## src/rtl/serial_adder_if.sv

```systemverilog
// ============================================================================
// serial_adder_if : start/busy/done handshake and operand/result bundle
// Revision 1.0 - initial release
// ============================================================================
`default_nettype none

interface serial_adder_if #(
  parameter int WIDTH = 8
);
  logic             start;
  logic [WIDTH-1:0] a;
  logic [WIDTH-1:0] b;
  logic             cin;
  logic             sub;
  logic             busy;
  logic             done;
  logic [WIDTH-1:0] sum;
  logic             carry;
  logic             overflow;

  modport master (
    output start, a, b, cin, sub,
    input  busy, done, sum, carry, overflow
  );

  modport slave (
    input  start, a, b, cin, sub,
    output busy, done, sum, carry, overflow
  );
endinterface

`default_nettype wire

```

## src/rtl/serial_adder.sv

```systemverilog
// ============================================================================
// serial_adder : multi-cycle LSB-first adder, BITS_PER_CYC bits per clock
// Optional subtract mode built when SERIAL_ADDER_SUB_EN is defined.
// Revision 1.0 - initial release
// ============================================================================
`default_nettype none

module serial_adder #(
  parameter int WIDTH        = 8,
  parameter int BITS_PER_CYC = 1
) (
  input  wire logic      clk,
  input  wire logic      rst,
  serial_adder_if.slave  bus
);

  localparam int N      = WIDTH / BITS_PER_CYC;
  localparam int STEP_W = $clog2(N) + 1;
  localparam int SHIFT  = WIDTH - BITS_PER_CYC;
  localparam logic [STEP_W-1:0] LAST_STEP = STEP_W'(N - 1);

  typedef enum logic [1:0] {
    S_IDLE = 2'd0,
    S_RUN  = 2'd1,
    S_DONE = 2'd2
  } state_t;

  state_t                state;
  logic [WIDTH-1:0]      op_a;
  logic [WIDTH-1:0]      op_b;
  logic [WIDTH-1:0]      work;
  logic                  cy;
  logic [STEP_W-1:0]     step;

  logic [BITS_PER_CYC:0]   chain_c;
  logic [BITS_PER_CYC-1:0] chain_s;
  logic [WIDTH-1:0]        work_next;
  logic [WIDTH-1:0]        load_b;
  logic                    load_cy;

  assign chain_c[0] = cy;

  generate
    for (genvar i = 0; i < BITS_PER_CYC; i++) begin : g_slice
      assign chain_s[i]   = op_a[i] ^ op_b[i] ^ chain_c[i];
      assign chain_c[i+1] = (op_a[i] & op_b[i]) | (chain_c[i] & (op_a[i] ^ op_b[i]));
    end
  endgenerate

  // New result bits enter at the MSB end; after N steps bit 0 has reached position 0.
  assign work_next = (work >> BITS_PER_CYC) | (WIDTH'(chain_s) << SHIFT);

`ifdef SERIAL_ADDER_SUB_EN
  assign load_b  = bus.sub ? ~bus.b : bus.b;
  assign load_cy = bus.sub ? 1'b1   : bus.cin;
`else
  logic unused_sub;
  assign unused_sub = bus.sub;
  assign load_b     = bus.b;
  assign load_cy    = bus.cin;
`endif

  always_ff @(posedge clk) begin
    if (rst) begin
      state        <= S_IDLE;
      op_a         <= '0;
      op_b         <= '0;
      work         <= '0;
      cy           <= 1'b0;
      step         <= '0;
      bus.busy     <= 1'b0;
      bus.done     <= 1'b0;
      bus.sum      <= '0;
      bus.carry    <= 1'b0;
      bus.overflow <= 1'b0;
    end else begin
      case (state)
        S_IDLE: begin
          bus.done <= 1'b0;
          if (bus.start) begin
            op_a     <= bus.a;
            op_b     <= load_b;
            cy       <= load_cy;
            work     <= '0;
            step     <= '0;
            bus.busy <= 1'b1;
            state    <= S_RUN;
          end
        end
        S_RUN: begin
          op_a <= op_a >> BITS_PER_CYC;
          op_b <= op_b >> BITS_PER_CYC;
          cy   <= chain_c[BITS_PER_CYC];
          work <= work_next;
          step <= step + 1'b1;
          // On the final step the top slice of the chain is the operand MSB.
          if (step == LAST_STEP) begin
            bus.sum      <= work_next;
            bus.carry    <= chain_c[BITS_PER_CYC];
            bus.overflow <= chain_c[BITS_PER_CYC-1] ^ chain_c[BITS_PER_CYC];
            bus.done     <= 1'b1;
            state        <= S_DONE;
          end
        end
        S_DONE: begin
          bus.done <= 1'b0;
          bus.busy <= 1'b0;
          state    <= S_IDLE;
        end
        default: begin
          bus.done <= 1'b0;
          bus.busy <= 1'b0;
          state    <= S_IDLE;
        end
      endcase
    end
  end

endmodule

`default_nettype wire

```

## src/flat_wrapper.sv

```systemverilog
// flat-port wrapper written by rule: the top's interface ports become plain ports
module serial_adder_flat 
#(
  parameter int WIDTH        = 8,
  parameter int BITS_PER_CYC = 1
)
  (clk, rst, bus_start, bus_a, bus_b, bus_cin, bus_sub, bus_busy, bus_done, bus_sum, bus_carry, bus_overflow);
  serial_adder_if #(.WIDTH(WIDTH)) bus_i ();
  input  wire logic clk;
  input  wire logic rst;
  input wire logic [$bits(bus_i.start)-1:0] bus_start;
  input wire logic [$bits(bus_i.a)-1:0] bus_a;
  input wire logic [$bits(bus_i.b)-1:0] bus_b;
  input wire logic [$bits(bus_i.cin)-1:0] bus_cin;
  input wire logic [$bits(bus_i.sub)-1:0] bus_sub;
  output wire logic [$bits(bus_i.busy)-1:0] bus_busy;
  output wire logic [$bits(bus_i.done)-1:0] bus_done;
  output wire logic [$bits(bus_i.sum)-1:0] bus_sum;
  output wire logic [$bits(bus_i.carry)-1:0] bus_carry;
  output wire logic [$bits(bus_i.overflow)-1:0] bus_overflow;
  assign bus_i.start = bus_start;
  assign bus_i.a = bus_a;
  assign bus_i.b = bus_b;
  assign bus_i.cin = bus_cin;
  assign bus_i.sub = bus_sub;
  assign bus_busy = bus_i.busy;
  assign bus_done = bus_i.done;
  assign bus_sum = bus_i.sum;
  assign bus_carry = bus_i.carry;
  assign bus_overflow = bus_i.overflow;
  serial_adder #(.WIDTH(WIDTH), .BITS_PER_CYC(BITS_PER_CYC)) u_core (.clk(clk), .rst(rst), .bus(bus_i));
endmodule
```

## config.mk

```make
export PLATFORM = ihp-sg13g2
export DESIGN_NAME = serial_adder_flat
export DESIGN_NICKNAME = d
export VERILOG_FILES = /design/src/rtl/serial_adder_if.sv /design/src/rtl/serial_adder.sv /design/src/flat_wrapper.sv
export SDC_FILE = /design/constraint.sdc
export NUM_CORES = 1
export LEC_CHECK = 0
export BUFFER_PORTS_ARGS = -buffer_cell sg13g2_buf_2
export CORE_ASPECT_RATIO = 2
export CORE_UTILIZATION = 25
export DETAILED_ROUTE_END_ITERATION = 8
export SETUP_SLACK_MARGIN = 0.15
export SLEW_MARGIN = 20
export SYNTH_ARGS = -nofsm -noshare
export SYNTH_HDL_FRONTEND = slang
export SYNTH_SLANG_ARGS = --single-unit
```

## constraint.sdc

```tcl
create_clock -name clk -period 2 [get_ports clk]
set_clock_uncertainty 0.15 [all_clocks]
set_input_delay 0.1 -clock clk [delete_from_list [all_inputs] [get_ports clk]]
set_output_delay 0.1 -clock clk [all_outputs]
set_load 0.01 [all_outputs]
```

==> results.yml <==
layout:
  diodes: 0
  regArea_um2: 2060
  multiInputGateArea_um2: 1480
  nFillCells: 1010
  syn2layout_area_growth_pct: 19.5
  drive_gt1_frac: 0.142
  instances_no_fill: 303
  layout.nets: 320
detailed_routing:
  ant_nets: 0
  avgViaCountPerCell: 5.18
  vias: 1571
  wl_um: 6560
  first_pass_iters: 4
  routedWlPerCell_um: 21.6
  drt-initial-drc-count: 108
  drc: 0
synth:
  postSynthAreaPerCell_um2: 17.8
  yosysWarnings: 1
  synth.most_common_cell: "nor2_1"
  yosysSeqAreaShare: 0.542
  synth_top_area_frac: 0.542
  synth_top_flop_cell: "dfrbpq_1"
  yosysTopAreaCell: "dfrbpq_1"
  syn_area_um2: 3790
  synthTopCellsByArea: "dfrbpq_1 54%, nor2_1 9.8%, mux2_1 7.7%, buf_8 4.4%, nor3_1 4.1%"
  ys_types: 28
  yosys-top-cells-count: "51 x nor2_1, 42 x dfrbpq_1, 18 x nand2_1, 17 x nor3_1, 16 x mux2_1"
  netlist_instances: 213
  ys_ff_latch: 42
setup_path:
  critical_path_class: "register to register"
  slowest_delay_ns: 0.20
  cp.required_ns: 1.89
  rr_worst_depth: 6
  startpoint_type: "register"
  cp-end-kind: "register"
  arrival_ns: 1.20
  crit_path_cell_trace: "buf_1 > nand2b_2 > nor3_2 > buf_1 > nand2_1 > a21oi_1"
  cp.depth: 6
  critPathBufInv: 2
  path_delay_family: "simple AND/OR/NAND/NOR gates"
  crit_path_top_delay_cell: "buf_1"
  crit_top_cell: "buf_1"
  path_max_fanout: 8
floorplan:
  fp.dieH_um: 209
  die_w_um: 122
  dieArea_um2: 25500
  fp-row-count: 45
  fp.coreArea_um2: 14700
  num_tap_cells: 0
  io-pin-count: 33
  start_util: 0.258
global_route:
  antenna_found_initial: 0
  grt_usage: 0.0373
  grt_max_degree: 9
  grt_pass1_wl_um: 10300
  grt-ovfl-total: 0
  grt_pass1_vias: 1618
placement:
  gp_congestion: 0.485
  hpwl_um: 5120
  portBuffers: 31
  dp_cells: 285
sta:
  period_minus_slack_ns: 1.30
  finalHoldViolCount: 0
  fmax_mhz: 768
  setup_tns_ns: 0
  setup_viol: 0
  worst_pin_slew_ns: 0.367
  max-slew-margin-rel: 0.854
  rsz0062_at_grt: "false"
  slew_viol_final: 0
  fin_crit_sh: 0.651
  drv_fanout: 0
hold_path:
  hold_class: "input pin to register"
  hold_path_depth: 4
clock_network:
  cts_buffer_depth: 2
  numCtsBuffers: 9
  cts-root-buf: "buf_8"
  post_cts_resized: 0
  cts_tree: "built"
  htreeDepth: 3
  clk_latency_ns: 0.17
  cts.sinks: 42
  cts.clk_slew.worst_paths_ns: 0.03
job:
  cap_viol_max_count: 0
power_and_ir_drop:
  power.leakage_nw: 647
  power_density_nw_per_um2: 415
  vdd_drop_max_mv: 4.32
run_status:
  status: "finished clean"
cell usage in the layout (no fill, tap or decap), types with 2 or more instances in the layout:
cell type,synthesis,final
mux2_1,16,16
dlygate4sd3_1,0,3
nor2_1,51,51
inv_1,1,7
buf_1,5,16
buf_2,2,31
nand2_1,18,18
o21ai_1,5,5
tiehi,1,42
xnor2_1,2,2
buf_8,7,9
a21oi_1,12,12
nor2b_1,3,3
nand2b_1,7,7
a22oi_1,11,11
dfrbpq_1,42,42
nor3_1,17,17
layout make-up:
| class | instances | area share |
|---|---|---|
| Timing Repair Buffer | 50 | 0.0984 |
| Clock buffer | 9 | 0.0468 |
| Clock inverter | 6 | 0.00720 |
| Tie cell | 42 | 0.0672 |
| Sequential cell | 42 | 0.454 |
| Inverter | 1 | 0.00120 |
| Multi-Input combinational cell | 153 | 0.325 |
per-layer routing:
metal | GRT usage | wire length (um) | vias up
Metal2 | 0.104 | 4040 | 674
Metal5 | 0 | 0 | -
Metal1 | - | - | 888
Metal3 | 0.0497 | 2470 | 9
Metal4 | 0 | 44 | 0
worst min-delay path, delay by kind of cell:
kind,cells,cell delay (ns)
buffers and inverters,1,0.06
multiplexers,1,0.11
AND/OR/NAND/NOR,2,0.09
registers in the layout (all words and copies together), names as in the netlist, 2 cells and up:
| name | flops |
|---|---|
| u_core.op_b | 8 |
| u_core.state | 2 |
| u_core.op_a | 8 |
| u_core.step | 4 |
| u_core.work | 7 |
| u_core.bus.sum | 8 |
power breakdown:
group / internal [mW] / switching (mW)
logic: 0.0601 / 0.0661
clock network: 0.339 / 0.224
registers: 1.18 / 0.0167
stage by stage:
step / hold slack (ns) / util / total power, mW / instance area [um^2] / setup WS [ns]
final: 0.0630 / 0.309 / 1.88 / 4530 / 0.697
after floorplan: 0.0643 / - / 1.30 / 4090 / 0.967
after global routing: 0.0452 / 0.309 / 1.95 / 4530 / 0.583
after global placement: 0.128 / 0.289 / 1.32 / 4240 / 0.745
after CTS: 0.0482 / 0.309 / 1.90 / 4530 / 0.692
after detailed placement: 0.133 / 0.289 / 1.33 / 4240 / 0.703
timing repair:
item,in CTS,in global routing
hold buffers,3,0
hold endpoints to repair,5,0
setup buffers,0,0
final timing paths:
| path | from | endpoint | slack, ns |
|---|---|---|---|
| max | u_core.state[0] | u_core.bus.sum[3] | 0.70 |
| min | bus_a[3] | u_core.op_a[3] | 0.06 |
| max reg2reg | u_core.state[0] | u_core.bus.sum[3] | 0.70 |
| min reg2reg | u_core.bus.sum[7] | u_core.bus.sum[7] | 0.15 |
logic make-up after synthesis:
kind of cell / synth area share
muxes: 0.0765
AOI/OAI and AO/OA: 0.0759
DFF: 0.542
buffers and inverters: 0.0670
xor gates and xnor gates: 0.00765
other: 0.00191
and+or+nand+nor: 0.229
No activity file was read; power rests on OpenSTA's default activity.
